**src/rtl/pipeline_ctrl_pkg.sv**
```systemverilog
`default_nettype none
// ============================================================================
// Module      : pipeline_ctrl_pkg
// Description : Shared types and constants for the pipeline hazard/flow
//               controller.
// Revision    : 1.0 - initial release
// ============================================================================
package pipeline_ctrl_pkg;

   // Controller FSM: normal issue, draining towards a halt, and halted.
   typedef enum logic [1:0] {
      RUN    = 2'd0,
      DRAIN  = 2'd1,
      HALTED = 2'd2
   } ctrl_state_t;

   // Register tag 0 is hard-wired zero and never creates a dependency.
   localparam int unsigned TAG_ZERO = 0;

endpackage
`default_nettype wire

```
**src/rtl/pipeline_ctrl_load_use_detect.sv**
```systemverilog
`default_nettype none
// ============================================================================
// Module      : load_use_detect
// Description : Combinational load-use hazard detector. Flags an ID-stage
//               instruction that reads the destination of a load in EX.
// Revision    : 1.0 - initial release
// ============================================================================
module load_use_detect
   import pipeline_ctrl_pkg::*;
#(
   parameter int TAG_WIDTH = 5
) (
   input  logic                 id_valid_i,
   input  logic [TAG_WIDTH-1:0] id_rs1_i,
   input  logic [TAG_WIDTH-1:0] id_rs2_i,
   input  logic                 id_uses_rs1_i,
   input  logic                 id_uses_rs2_i,
   input  logic                 ex_valid_i,
   input  logic [TAG_WIDTH-1:0] ex_tag_i,
   input  logic                 ex_is_load_i,
   output logic                 hazard_o
);

   logic w_rs1_match;
   logic w_rs2_match;
   logic w_ex_writes;

   // A source only matters if the instruction actually reads it.
   assign w_rs1_match = id_uses_rs1_i & (id_rs1_i == ex_tag_i);
   assign w_rs2_match = id_uses_rs2_i & (id_rs2_i == ex_tag_i);

   // Loads to the zero register produce nothing to wait for.
   assign w_ex_writes = ex_valid_i & ex_is_load_i &
                        (ex_tag_i != TAG_WIDTH'(TAG_ZERO));

   assign hazard_o = id_valid_i & w_ex_writes & (w_rs1_match | w_rs2_match);

endmodule
`default_nettype wire

```
**src/rtl/pipeline_ctrl.sv**
```systemverilog
`default_nettype none
// ============================================================================
// Module      : pipeline_ctrl
// Description : Central hazard and flow controller for the 5-stage pipeline.
//               Generates stall/flush/halt controls for the pipeline
//               registers, tracks deferred branch flushes across memory
//               stalls, sequences the halt drain and counts stall/flush events.
// Revision    : 1.0 - initial release
// ============================================================================
module pipeline_ctrl
   import pipeline_ctrl_pkg::*;
#(
   parameter int tag_width = 5,
   parameter int cnt_width = 32
) (
   input  logic                 clk,
   input  logic                 reset,
   input  logic                 enable,
   input  logic                 id_valid,
   input  logic [tag_width-1:0] id_rs1,
   input  logic [tag_width-1:0] id_rs2,
   input  logic                 id_uses_rs1,
   input  logic                 id_uses_rs2,
   input  logic                 id_is_halt,
   input  logic                 ex_valid,
   input  logic [tag_width-1:0] ex_tag,
   input  logic                 ex_is_load,
   input  logic                 branch_taken,
   input  logic                 mem_busy,
   input  logic                 wb_valid,
   input  logic                 wb_is_halt,
   output logic                 pc_stall,
   output logic                 if_id_stall,
   output logic                 if_id_flush,
   output logic                 id_ex_stall,
   output logic                 id_ex_flush,
   output logic                 ex_mem_stall,
   output logic                 mem_wb_stall,
   output logic                 halt,
   output logic [cnt_width-1:0] stall_count,
   output logic [cnt_width-1:0] flush_count
);

   ctrl_state_t          state_q, state_d;
   logic                 flush_pending_q, flush_pending_d;
   logic [cnt_width-1:0] stall_count_q, stall_count_d;
   logic [cnt_width-1:0] flush_count_q, flush_count_d;

   logic w_hazard;
   logic w_flush_cond;
   logic w_halted;
   logic w_flush_apply;
   logic w_lu_apply;

   load_use_detect #(
      .TAG_WIDTH (tag_width)
   ) u_load_use_detect (
      .id_valid_i    (id_valid),
      .id_rs1_i      (id_rs1),
      .id_rs2_i      (id_rs2),
      .id_uses_rs1_i (id_uses_rs1),
      .id_uses_rs2_i (id_uses_rs2),
      .ex_valid_i    (ex_valid),
      .ex_tag_i      (ex_tag),
      .ex_is_load_i  (ex_is_load),
      .hazard_o      (w_hazard)
   );

   // A flush is wanted for a live taken branch or one deferred by mem_busy.
   assign w_flush_cond  = (ex_valid & branch_taken) | flush_pending_q;
   assign w_halted      = (state_q == HALTED);
   // Priority: HALTED > mem_busy > flush > load-use.
   assign w_flush_apply = ~w_halted & ~mem_busy & w_flush_cond;
   assign w_lu_apply    = ~w_halted & ~mem_busy & ~w_flush_cond & w_hazard;

   // Control outputs, next FSM state, pending flag and counter updates.
   always_comb begin
      pc_stall        = 1'b0;
      if_id_stall     = 1'b0;
      if_id_flush     = 1'b0;
      id_ex_stall     = 1'b0;
      id_ex_flush     = 1'b0;
      ex_mem_stall    = 1'b0;
      mem_wb_stall    = 1'b0;
      halt            = 1'b0;
      state_d         = state_q;
      flush_pending_d = flush_pending_q;
      stall_count_d   = stall_count_q;
      flush_count_d   = flush_count_q;

      if (w_halted) begin
         halt     = 1'b1;
         pc_stall = 1'b1;
      end else if (mem_busy) begin
         // Flush is deliberately held off: a stall would mask it anyway.
         pc_stall     = 1'b1;
         if_id_stall  = 1'b1;
         id_ex_stall  = 1'b1;
         ex_mem_stall = 1'b1;
         mem_wb_stall = 1'b1;
      end else if (w_flush_cond) begin
         if_id_flush = 1'b1;
         id_ex_flush = 1'b1;
      end else if (w_hazard) begin
         pc_stall    = 1'b1;
         if_id_stall = 1'b1;
         id_ex_flush = 1'b1;
      end

      // While draining, keep the front end closed unless everything is stalled.
      if (state_q == DRAIN && !mem_busy) begin
         pc_stall    = 1'b1;
         if_id_flush = 1'b1;
      end

      case (state_q)
         RUN: begin
            if (id_valid && id_is_halt && !mem_busy && !w_flush_cond && !w_hazard)
               state_d = DRAIN;
         end
         DRAIN: begin
            if (wb_valid && wb_is_halt)
               state_d = HALTED;
         end
         HALTED:  state_d = HALTED;
         default: state_d = RUN;
      endcase

      if (w_halted)
         flush_pending_d = 1'b0;
      else if (mem_busy)
         flush_pending_d = w_flush_cond;
      else
         flush_pending_d = 1'b0;

      if ((~w_halted & mem_busy) | w_lu_apply)
         stall_count_d = stall_count_q + cnt_width'(1);
      if (w_flush_apply)
         flush_count_d = flush_count_q + cnt_width'(1);
   end

   // State register; reset wins over enable, enable low freezes all state.
   always_ff @(posedge clk) begin
      if (reset) begin
         state_q         <= RUN;
         flush_pending_q <= 1'b0;
         stall_count_q   <= '0;
         flush_count_q   <= '0;
      end else if (enable) begin
         state_q         <= state_d;
         flush_pending_q <= flush_pending_d;
         stall_count_q   <= stall_count_d;
         flush_count_q   <= flush_count_d;
      end
   end

   assign stall_count = stall_count_q;
   assign flush_count = flush_count_q;

endmodule
`default_nettype wire

```
**config.mk**
```make
export PLATFORM = asap7
export DESIGN_NAME = pipeline_ctrl
export DESIGN_NICKNAME = d
export VERILOG_FILES = /design/src/rtl/pipeline_ctrl_pkg.sv /design/src/rtl/pipeline_ctrl_load_use_detect.sv /design/src/rtl/pipeline_ctrl.sv
export SDC_FILE = /design/constraint.sdc
export NUM_CORES = 1
export LEC_CHECK = 0
export ABC_CLOCK_PERIOD_IN_PS = 525
export CAP_MARGIN = 40
export CORE_MARGIN = 0.5
export CORE_UTILIZATION = 50
export CORNER = WC
export CTS_CLUSTER_DIAMETER = 15
export CTS_CLUSTER_SIZE = 12
export DETAILED_ROUTE_END_ITERATION = 16
export DONT_BUFFER_PORTS = 1
export GPL_ROUTABILITY_DRIVEN = 0
export PLACE_DENSITY = 0.7
export SYNTH_ARGS = -nofsm -noshare
export SYNTH_HDL_FRONTEND = slang
export SYNTH_HIERARCHICAL = 1
export SYNTH_MINIMUM_KEEP_SIZE = 0
export SYNTH_SLANG_ARGS = --single-unit
```
**constraint.sdc**
```tcl
# times in ps, capacitances in fF
create_clock -name clk -period 525 [get_ports clk]
set_input_delay 105 -clock clk [delete_from_list [all_inputs] [get_ports clk]]
set_output_delay 105 -clock clk [all_outputs]
set_load 3 [all_outputs]
```
# [Word level (Yosys, flattened, before mapping)]
# Index checks and enable logic that the tools add are counted.
[word_totals] register_bits=67 mem_count=0 latchBits=0 romBits=0 ram_bits=0 elab_cells=65
[op_classes] order_cmp=0 eq_ne=6 shifts=0 muxes=21 n_mul=0 div=0 n_addsub=2 n_bitwise=18 reduce_logical=14
[op_table] cell="adder 32 x 1 -> 32 bit (second input constant)" n=2
[op_table] cell="2-to-1 mux 1 bit" n=18
[op_table] cell="bitwise AND 1 bit" n=12
[op_table] cell="== test 5 bit" n=2
[op_table] cell="logical AND 1 bit" n=6
[op_table] cell="one-hot mux 2 bit (3 select lines)" n=1
[op_table] cell="nonzero test 5 bit" n=1
[op_table] cell="2-to-1 mux 2 bit" n=2
[op_table] cell="AND reduction 2 bit" n=2
[op_table] cell="zero test 1 bit" n=3
[op_table] cell="inverter 1 bit" n=3
[op_table] cell="OR 1 bit" n=3
[op_table] cell="AND reduction 3 bit" n=1
[op_table] cell="== test 2 x 1 -> 1 bit (second input constant)" n=1
[op_table] cell="== test 2 bit (second input constant)" n=1
[op_table] cell="zero test 2 bit" n=1
[op_table] cell="!= test 2 x 1 -> 1 bit (second input constant)" n=1
[op_table] cell="!= test 2 bit (second input constant)" n=1

# [Longest topological paths before layout]
# Gate-level depths: netlist of the first run.
[logic_depth] ltp_word=9 ltp_mapped=11

# [Modules after synthesis]
# The synthesis of the first run kept the hierarchy.
[modules_own_cells] module="pipeline_ctrl" cells_per_inst=457 area_each_um2=56.031 n_inst=1
[modules_own_cells] module="load_use_detect" cells_per_inst=17 area_each_um2=2.333 n_inst=1

# [Worst setup path before layout of the first run]
# No wires, ideal clock.
[synth_timing] kind="input port to flip-flop" from="input ex_tag[3]" to="register stall_count_q[30], in the netlist stall_count[30]" t_required_ps=497.4 setup_ps=27.6 path_stages=11 arrival_ps=518.6 slack_ps=-21.2 cell_sequence="XNOR2x2 AND4x1 AND3x1 OA21x2 AND2x2 AO21x1 BUFx2 AND4x1 AO31x2 OA211x2 BUFx2"
[synth_via] elab_chain_len=7
[synth_lines] element="start: declaration" line="pipeline_ctrl.sv:26" source="input logic [tag_width-1:0] ex_tag,"
[synth_lines] element="== test 5 bit (tied with other cells)" line="pipeline_ctrl_load_use_detect.sv:29" source="assign w_rs1_match = id_uses_rs1_i & (id_rs1_i == ex_tag_i);"
[synth_lines] element="bitwise AND 1 bit (on tied branches)" line="pipeline_ctrl_load_use_detect.sv:29, pipeline_ctrl_load_use_detect.sv:30, pipeline_ctrl_load_use_detect.sv:33"
[synth_lines] element="OR 1 bit or bitwise AND 1 bit (tied branches)" line="pipeline_ctrl_load_use_detect.sv:36" source="assign hazard_o = id_valid_i & w_ex_writes & (w_rs1_match | w_rs2_match);"
[synth_lines] element="bitwise AND 1 bit *" line="pipeline_ctrl_load_use_detect.sv:36"
[synth_lines] element="named net w_hazard" line="pipeline_ctrl.sv:49" source="logic w_hazard;"
[synth_lines] element="bitwise AND 1 bit *" line="pipeline_ctrl.sv:74" source="assign w_lu_apply = ~w_halted & ~mem_busy & ~w_flush_cond & w_hazard;"
[synth_lines] element="OR 1 bit *" line="pipeline_ctrl.sv:136" source="if ((~w_halted & mem_busy) | w_lu_apply)"
[synth_lines] element="AND reduction 2 bit (no source line) *"
[synth_lines] element="end signal: assignment" line="pipeline_ctrl.sv:152" source="stall_count_q <= stall_count_d;"
[synth_lines] element="end: declaration" line="pipeline_ctrl.sv:46" source="logic [cnt_width-1:0] stall_count_q, stall_count_d;"
# The timed path passes the listed nets; every way through them passes the cells marked *.
# A chain may end at the register's enable or synchronous reset.

# [Final worst setup path of the first run]
[layout_timing] from="input ex_tag[2]" to="output pc_stall"
[layout_via] elab_chain_len=9
[layout_lines] element="== test 5 bit (tied with other cells)" line="pipeline_ctrl_load_use_detect.sv:29"
[layout_lines] element="bitwise AND 1 bit (on tied branches)" line="pipeline_ctrl_load_use_detect.sv:29, pipeline_ctrl_load_use_detect.sv:30, pipeline_ctrl_load_use_detect.sv:33"
[layout_lines] element="OR 1 bit or bitwise AND 1 bit (tied branches)" line="pipeline_ctrl_load_use_detect.sv:36"
[layout_lines] element="bitwise AND 1 bit *" line="pipeline_ctrl_load_use_detect.sv:36"
[layout_lines] element="named net w_hazard" line="pipeline_ctrl.sv:49"
[layout_lines] element="2-to-1 mux 1 bit *" line="pipeline_ctrl.sv:104" source="end else if (w_hazard) begin"
[layout_lines] element="2-to-1 mux 1 bit *" line="pipeline_ctrl.sv:101" source="end else if (w_flush_cond) begin"
[layout_lines] element="2-to-1 mux 1 bit *" line="pipeline_ctrl.sv:94" source="end else if (mem_busy) begin"
[layout_lines] element="2-to-1 mux 1 bit *" line="pipeline_ctrl.sv:91" source="if (w_halted) begin"
[layout_lines] element="2-to-1 mux 1 bit *" line="pipeline_ctrl.sv:111" source="if (state_q == DRAIN && !mem_busy) begin"
[layout_lines] element="end: declaration" line="pipeline_ctrl.sv:32" source="output logic pc_stall,"
# Marked as above.

==> key figures, run 1 <==
Status
  • Status: finished, final reports clean

Setup path
  • Critical-path top delay cell: OR5x2
  • Kind of critical path: in2out
  • Crit path max-delay family: simple AND/OR/NAND/NOR gates
  • Crit path cell chain: OR5x2 -> AND4x1 -> OA21x2 -> AND2x4 -> AO21x1 -> BUFx6f -> OR3x1
  • Worst setup EP type: output port
  • Worst Path Buf+Inv: 1
  • Crit path max fanout: 10
  • Req. time, crit path: 420 ps
  • Arrival time worst endpoint: 410 ps
  • Startpoint Class: input pin
  • Worst path max stage delay: 82 ps

Detailed routing
  • Avg WL per Cell: 2.01 um
  • Via count: 4139
  • Post-DR vias/cell: 7.31
  • DRC Markers: 0
  • Initial DRC Count: 91
  • Post-Route WL: 1140 um
  • Final ANT Viol Nets: 0
  • First-pass detailed-route iteration total: 4

Synthesis
  • Yosys warns: 33
  • Seq/Total Area, Yosys: 33.5%
  • Top cells by area, synth: DFFHQNx1, XNOR2x2, INVx1
  • Leading area contributor after synthesis: DFFHQNx1
  • Top-area cell type share of the netlist area: 33.5%
  • Cell count after synthesis: 474
  • Avg Cell Area, Syn: 0.123 um^2
  • Synthesized area: 58.4 um^2
  • Number of synthesized register bits: 67
  • Mapped Nets: 502
  • Netlist cell types: 33

Power
  • Pint: 0.170 mW
  • Pwr/cell area: 3520 mW/mm^2
  • Net Sw Frac: 22.6%
  • IR drop worst, VDD: 0.00166 V
  • Register share of total power: 54.6%
  • Clock Power Share: 38.4%
  • Sw power: 0.0497 mW
  • LEAKAGE: 782 nW
  • Logic pwr share: 7.0%

Global routing
  • Gr ovfl total: 0
  • All-layer global routing usage: 10.3%
  • GR Layer Usage M3: 19.3%
  • Grt M4 use: 3.87%
  • Grt peak-use layer: M2
  • Global-route wire length before repair: 1830 um
  • Largest net degree at the start of global routing: 31
  • GR Util M2: 24.0%
  • Vias in the first global route: 3884

Clocking
  • Clk Latency, worst-skew pair: 90 ps
  • Gates resized, CTS repair: 0
  • CTS tree: done
  • Total CTS buffers: 9
  • Clk buf depth: 2
  • Root Buffer: BUFx4
  • Htree depth: 3
  • CTS clock-pin slew for the worst setup and hold paths: 32 ps
  • CTS sink cnt: 67

Timing
  • # setup viols final: 0
  • Slew Limit Fails: 0
  • Setup TNS: 0 ps
  • Slew HR: 51.2%
  • Hold_ws: 8.33 ps
  • Worst setup margin: 9.91 ps
  • Final period util: 98.1%
  • Fin crit period: 515 ps
  • Setup Skew: 5.68 ps
  • RSZ-0062 raised after global routing: false
  • Final Hold Vio Count: 0
  • FMAX: 1940 MHz
  • Worst slew pin tran: 156 ps

Floorplan
  • Total core area: 113 um^2
  • Initial core utilization: 51.6%
  • Die span in y: 11.8 um
  • Die ar.: 139 um^2
  • Die width: 11.8 um
  • Ports: 100
  • Row cnt: 39

Cells and area
  • Commonest non-fill, non-tap cell in the layout: INVx1
  • Share of layout cells above drive strength 1: 31.1%
  • Fin area: 62.4 um^2
  • Antenna diodes: 0
  • Area delta synth->final: 6.99%
  • Layout Nets: 511
  • Most frequent cells in the layout: INVx1, DFFHQNx1, AND2x2, OR3x1, XNOR2x2
  • Fin util: 55.2%

Place
  • Hpwl dp: 861 um
  • Setup WS pre-CTS: -15.6 ps
  • Number of port buffers: 0
  • Placed instance area: 60.4 um^2

Run
  • Max_cap viols: 0

Min path
  • Min-delay worst type: in2reg
[metal layers]
| metal | wire length [um] | part of all wire (%) |
|---|---|---|
| M7 | 0 | 0 |
| M4 | 132 | 12 |
| M3 | 509 | 45 |
| M2 | 451 | 40 |
| M6 | 0 | 0 |
| M5 | 44 | 3.9 |
[worst paths after layout]
| kind | start | endpoint | slack, ps | depth (start not counted) |
|---|---|---|---|---|
| max | ex_tag[2] | pc_stall | 10 | 7 |
| min | reset | state_q[1] | 8 | 1 |
| max reg2reg | flush_count[2] | flush_count[24] | 31 | 5 |
| min reg2reg | stall_count[7] | stall_count[7] | 97 | 1 |
[power by group through the flow]
| stage | Clock [mW] | Combinational (mW) | Sequential (mW) |
|---|---|---|---|
| after floorplan | 0 | 0.0141 | 0.125 |
| after global placement | 0 | 0.0144 | 0.125 |
| after detailed placement | 0 | 0.0146 | 0.125 |
| after CTS | 0.0855 | 0.0151 | 0.120 |
| after global routing | 0.0888 | 0.0161 | 0.120 |
| final | 0.0846 | 0.0154 | 0.120 |
[registers in the layout, summed over array words and instances, names as in the netlist]
name,count
state_q,2
flush_count,32
stall_count,32
flush_pending_q,1
[synth_stat cells]
cell type and count:
INVx1 76, AO21x1 9, OR5x2 5, OA211x2 5, BUFx3 1, AOI221x1 1, AO211x2 1, OAI21x1 18
DFFHQNx1 67, OR5x1 18, BUFx6f 2, MAJx2 1, OA21x2 11, XNOR2x1 4, BUFx2 19, OR4x1 30
NOR2x1 18, OR2x4 2, OR3x1 33, NAND2x1 12, XNOR2x2 33, AND4x1 11, NOR3x1 2, AND3x1 23
AND5x1 2, AOI21x1 9, OR2x2 13, OR4x2 3, AOI211x1 3, AO31x2 4, NAND3x1 1, AND2x2 35
INVx2 2
[cell type report]
class / instances / area (um^2)
fillers: 579 / 50.7
multi-input cells: 307 / 33.7
flip-flops and latches: 67 / 19.5
inverters: 78 / 3.46
well taps: 78 / 2.27
repair buffers: 20 / 1.76
clock buffers: 16 / 1.74
[what timing repair did]
item,CTS,global route
hold endpoints to repair,5,0
hold buffers,2,0
setup buffers,0,2
setup endpoints to repair,0,1
[cells by family after synthesis]
kind of cell | after synthesis | share of synthesized area, %
xor gates and xnor gates | 37 | 10.3
AOI/OAI and AO/OA | 61 | 12.9
DFF | 67 | 33.5
and+or+nand+nor | 208 | 34.2
buffers and inverters | 100 | 8.92
adders and majority gates | 1 | 0.225
[worst reg2reg max path: cells and delay by family, from the launching register on]
kind / cells / stage delay [ps]
flops: 1 / 95
simple gates: 4 / 361
compound gates: 1 / 19
[metrics by stage]
step | total power, mW | cells
6_report | 0.220 | 566
5_1_grt | 0.225 | 566
4_1_cts | 0.221 | 564
3_5_place_dp | 0.139 | 546
3_3_place_gp | 0.139 | 546
2_1_floorplan | 0.139 | 474
Power figures use the tool's default switching activity.
==> inputs of run 2 (changes only) <==
--- a/config.mk
+++ b/config.mk
@@ -8,5 +8,5 @@
 export ABC_CLOCK_PERIOD_IN_PS = 525
 export CAP_MARGIN = 40
-export CORE_MARGIN = 0.5
+export CORE_MARGIN = 1
 export CORE_UTILIZATION = 50
 export CORNER = WC
==> constraint.sdc (replaced) <==
# times in ps, capacitances in fF
create_clock -name clk -period 525 [get_ports clk]
set_input_delay 105 -clock clk [delete_from_list [all_inputs] [get_ports clk]]
set_output_delay 105 -clock clk [all_outputs]
set_load 1 [all_outputs]
==> key figures, run 2 (synthesized netlist as in run 1, its figures left out) <==
Cells and area
  • Fillers: 620
  • Fin area: 62.5 um^2
  • Commonest non-fill, non-tap cell in the layout: INVx1
  • Most frequent cells in the layout: INVx1, DFFHQNx1, AND2x2, OR3x1, XNOR2x2
  • Antenna diodes: 0
  • Share of layout cells above drive strength 1: 31.0%
  • Layout Nets: 510
  • Area delta synth->final: 7.17%
  • Non-filler cells in the finished layout: 565

Place
  • Cells after DPL: 547
  • Hpwl dp: 908 um
  • Number of port buffers: 0
  • Placed instance area: 60.5 um^2
  • Setup WS pre-CTS: -10.1 ps

Status
  • Status: finished, final reports clean

Floorplan
  • Ports: 100
  • Die ar.: 164 um^2
  • Initial core utilization: 51.6%
  • Die span in y: 12.8 um
  • Total core area: 113 um^2
  • Row cnt: 39
  • Die width: 12.8 um

Setup path
  • Kind of critical path: reg2reg
  • Req. time, crit path: 593 ps
  • Startpoint Class: flip-flop
  • Crit path max fanout: 9
  • Worst setup EP type: flip-flop
  • Arrival time worst endpoint: 579 ps

Clocking
  • Gates resized, CTS repair: 0
  • Clk buf depth: 2
  • Root Buffer: BUFx4
  • Htree depth: 3
  • CTS sink cnt: 67
  • CTS tree: done
  • CTS clock-pin slew for the worst setup and hold paths: 34 ps
  • Clk Latency, worst-skew pair: 92 ps
  • Post-CTS Setup Inserts: 0
  • Total CTS buffers: 9

Power
  • Total Power: 0.226 mW
  • Pwr/cell area: 3610 mW/mm^2
  • LEAKAGE: 787 nW
  • IR drop worst, VDD: 0.00163 V

Run
  • Max_cap viols: 0

Detailed routing
  • Avg WL per Cell: 2.10 um
  • Via count: 4125
  • Post-Route WL: 1190 um
  • Post-DR vias/cell: 7.30
  • First-pass detailed-route iteration total: 4
  • DRC Markers: 0
  • Final ANT Viol Nets: 0
  • Initial DRC Count: 77

Global routing
  • Global-route wire length before repair: 1880 um
  • All-layer global routing usage: 8.88%
  • Gr ovfl total: 0
  • Vias in the first global route: 3882
  • Largest net degree at the start of global routing: 32

Timing
  • # setup viols final: 0
  • Worst setup margin: 13.9 ps
  • FMAX: 1960 MHz
  • Worst slew pin tran: 138 ps
  • Slew HR: 56.8%
  • Fin crit period: 511 ps
  • RSZ-0062 raised after global routing: false
  • Setup Skew: 7.30 ps
  • Final period util: 97.3%
  • Slew Limit Fails: 0
  • Final Hold Vio Count: 0

Min path
  • Min-delay worst type: in2reg
run 2: cell types whose count changed in the layout (fill, tap and decap cells not counted):
cell / change
BUFx10: +2
BUFx2: -5
BUFx3: +2
BUFx4f: -2
BUFx5: +1
BUFx6f: -1
INVx3: +2
run 2: metal layers:
layer	track usage, %	vias to the layer above	routed length (um)
M3	16.2	282	525
M4	4.66	51	155
M7	0	-	0
M1	-	1633	-
M6	0	0	0
M2	20.1	2159	461
M5	2.76	0	42
run 2: worst paths after layout:
kind,startpoint,end,slack (ps),cells past startpoint
hold reg to reg,stall_count[7],stall_count[7],95,1
hold / removal,enable,state_q[1],11,1
setup / recovery,flush_count[10],flush_count[24],14,5
setup reg to reg,flush_count[10],flush_count[24],14,5
run 2: through the flow:
stage | utilization [%] | hold WS (ps) | setup TNS, ps
after detailed placement | 53.5 | 93.0 | -23.3
after CTS | 55.2 | 4.05 | 0
final | 55.3 | 11.3 | 0
after global routing | 55.3 | 2.84 | 0
after floorplan | - | 88.4 | -18.9
after global placement | 53.5 | 91.9 | -11.8
run 2: repair_timing:
item | in CTS | in global routing
hold endpoints to repair | 6 | 1
endpoints found under the setup margin | 0 | 0
hold buffers | 1 | 1
run 2: final cells by class:
class / count / area (um^2) / area share (%)
clock buffer: 14 / 1.76 / 2.82
clock inverter: 2 / 0.146 / 0.233
sequential: 67 / 19.5 / 31.2
inverter: 78 / 3.46 / 5.52
timing repair buffer: 19 / 1.69 / 2.70
multi-input combinational: 307 / 33.7 / 53.8
tap: 78 / 2.27 / 3.64
run 2: where the power goes:
group / switching [mW] / internal, mW / leakage, nW
logic: 0.00726 / 0.00625 / 586
clock network: 0.0423 / 0.0493 / 33.5
registers: 0.000717 / 0.119 / 168
run 2: worst max-delay path, cell delays in order, from the launching register on:
cell and delay [ps]:
DFFHQNx1 94, OR5x2 104, OR5x1 93, OR4x1 112, OR3x1 64, AOI21x1 19
==> inputs of run 3 (changes only) <==
CORE_UTILIZATION = 55   (was 50)
PLACE_DENSITY = 0.76   (was 0.7)
SETUP_SLACK_MARGIN = 15.0   (was default)
SLEW_MARGIN = 20   (was default)
==> key figures, run 3 (synthesized netlist as in run 1, its figures left out) <==
Detailed routing
  • Via count: 4171
  • Initial DRC Count: 109
  • Final ANT Viol Nets: 0
  • DRC Markers: 0
  • First-pass detailed-route iteration total: 4
  • Post-Route WL: 1160 um
  • Avg WL per Cell: 2.07 um
  • Post-DR vias/cell: 7.41

Timing
  • Setup Skew: 10.7 ps
  • Hold_ws: 8.76 ps
  • # setup viols final: 0
  • Fin crit period: 501 ps
  • Final Hold Vio Count: 0
  • Final period util: 95.4%
  • Slew HR: 52.3%
  • RSZ-0062 raised after global routing: true
  • Worst slew pin tran: 153 ps
  • FMAX: 2000 MHz
  • Slew Limit Fails: 0

Clocking
  • Total CTS buffers: 9
  • Root Buffer: BUFx2
  • CTS sink cnt: 67
  • Clk buf depth: 2
  • Clk Latency, worst-skew pair: 99 ps
  • CTS tree: done
  • Htree depth: 3
  • CTS clock-pin slew for the worst setup and hold paths: 54 ps

Min path
  • Min-delay worst type: in2reg

Cells and area
  • Layout Nets: 512
  • Area delta synth->final: 6.42%
  • Commonest non-fill, non-tap cell in the layout: INVx1
  • Share of layout cells above drive strength 1: 31.5%
  • Fin area: 62.1 um^2
  • Most frequent cells in the layout: INVx1, DFFHQNx1, AND2x2, OR3x1, XNOR2x2
  • Fillers: 550
  • Antenna diodes: 0

Setup path
  • Worst r2r src: flush_count[10]
  • Critical Path Source: ex_tag[2]
  • Crit path max fanout: 10
  • Kind of critical path: in2out
  • Req. time, crit path: 420 ps
  • CP endpoint: pc_stall
  • Worst path max stage delay: 82 ps
  • Register-to-Register Path Depth: 5
  • Critical-path top delay cell: OR5x2
  • Flop-to-flop setup slack: 30 ps
  • Worst Path Buf+Inv: 1
  • Arrival time worst endpoint: 396 ps
  • Worst flop-to-flop path endpoint: flush_count[24]
  • Crit path cell chain: OR5x2 -> AND4x1 -> OA21x2 -> AND2x4 -> AO21x1 -> BUFx6f -> OR3x1
  • CP Depth: 7
  • Startpoint Class: input pin
  • Worst setup EP type: output port
  • Crit path max-delay family: simple AND/OR/NAND/NOR gates

Run
  • Max_cap viols: 0

Global routing
  • Vias in the first global route: 3866
  • All-layer global routing usage: 9.58%
  • Largest net degree at the start of global routing: 32
  • Global-route wire length before repair: 1860 um
  • Gr ovfl total: 0

Power
  • Register share of total power: 56.9%
  • Total Power: 0.210 mW
  • Net Sw Frac: 23.1%
  • IR drop worst, VDD: 0.00134 V
  • Logic pwr share: 6.8%
  • Clock Power Share: 36.2%
  • LEAKAGE: 777 nW
  • Pwr/cell area: 3380 mW/mm^2
  • Sw power: 0.0485 mW
  • Pint: 0.160 mW

Place
  • Hpwl dp: 887 um
  • Placed instance area: 60.3 um^2
  • Number of port buffers: 0

Floorplan
  • Total core area: 102 um^2
  • Row cnt: 37
  • Ports: 100
  • Die span in y: 12.3 um
  • Die ar.: 151 um^2
  • Initial core utilization: 56.9%
  • Die width: 12.3 um

Status
  • Status: finished, final reports clean
-- run 3: cell types whose count changed in the layout (fill, tap and decap cells not counted), sizes merged --
| cell | change |
|---|---|
| INV | -2 |
| BUF | +4 |
-- run 3: how the worst min path moves through the flow --
stage	startpoint	cells after the start	endpoint
floorplan	stall_count[7]	1	stall_count[7]
global placement	stall_count[7]	1	stall_count[7]
detailed placement	stall_count[7]	1	stall_count[7]
global route	reset	3	stall_count[23]
finish	reset	3	stall_count[27]
CTS	reset	2	stall_count[27]
-- run 3: power by group through the flow --
| stage | clock network, mW | registers, mW | logic [mW] |
|---|---|---|---|
| global placement | 0 | 0.125 | 0.0132 |
| detailed placement | 0 | 0.125 | 0.0133 |
| finish | 0.0760 | 0.119 | 0.0143 |
| global route | 0.0810 | 0.119 | 0.0149 |
| floorplan | 0 | 0.125 | 0.0130 |
| CTS | 0.0765 | 0.120 | 0.0139 |
-- run 3: what timing repair did --
item	4_1_cts	5_1_grt
setup buffers	0	1
hold buffers	2	1
hold endpoints to repair	7	3
endpoints found under the setup margin	0	3
resized for setup	0	1
-- run 3: cell type report --
class	instances	area, um^2	area share [%]
Multi-Input combinational cell	307	33.7	54.2
Tap cell	74	2.16	3.47
Sequential cell	67	19.5	31.5
Inverter	78	3.46	5.56
Timing Repair Buffer	21	1.75	2.82
Clock buffer	16	1.52	2.44
-- run 3: routing by layer --
metal,GRT usage [%],wire [um],part of all wire [%]
M4,4.63,146,13
M3,17.6,521,45
M5,3.00,43,3.7
M2,22.0,453,39
M7,0,0,0
M6,0,0,0
-- run 3: tightest hold or removal path: cells and delay by family --
family / cells / cell delay [ps]
compound gates: 1 / 10
simple gates: 2 / 21
-- run 3: per-stage QoR --
step,worst slack (ps),std cells,setup TNS [ps],utilization [%]
global placement,-12.4,543,-56.4,58.8
global route,14.5,563,0,60.6
finish,23.9,563,0,60.6
CTS,21.2,561,0,60.4
detailed placement,-16.1,543,-92.7,58.8
floorplan,-8.79,474,-19.0,-
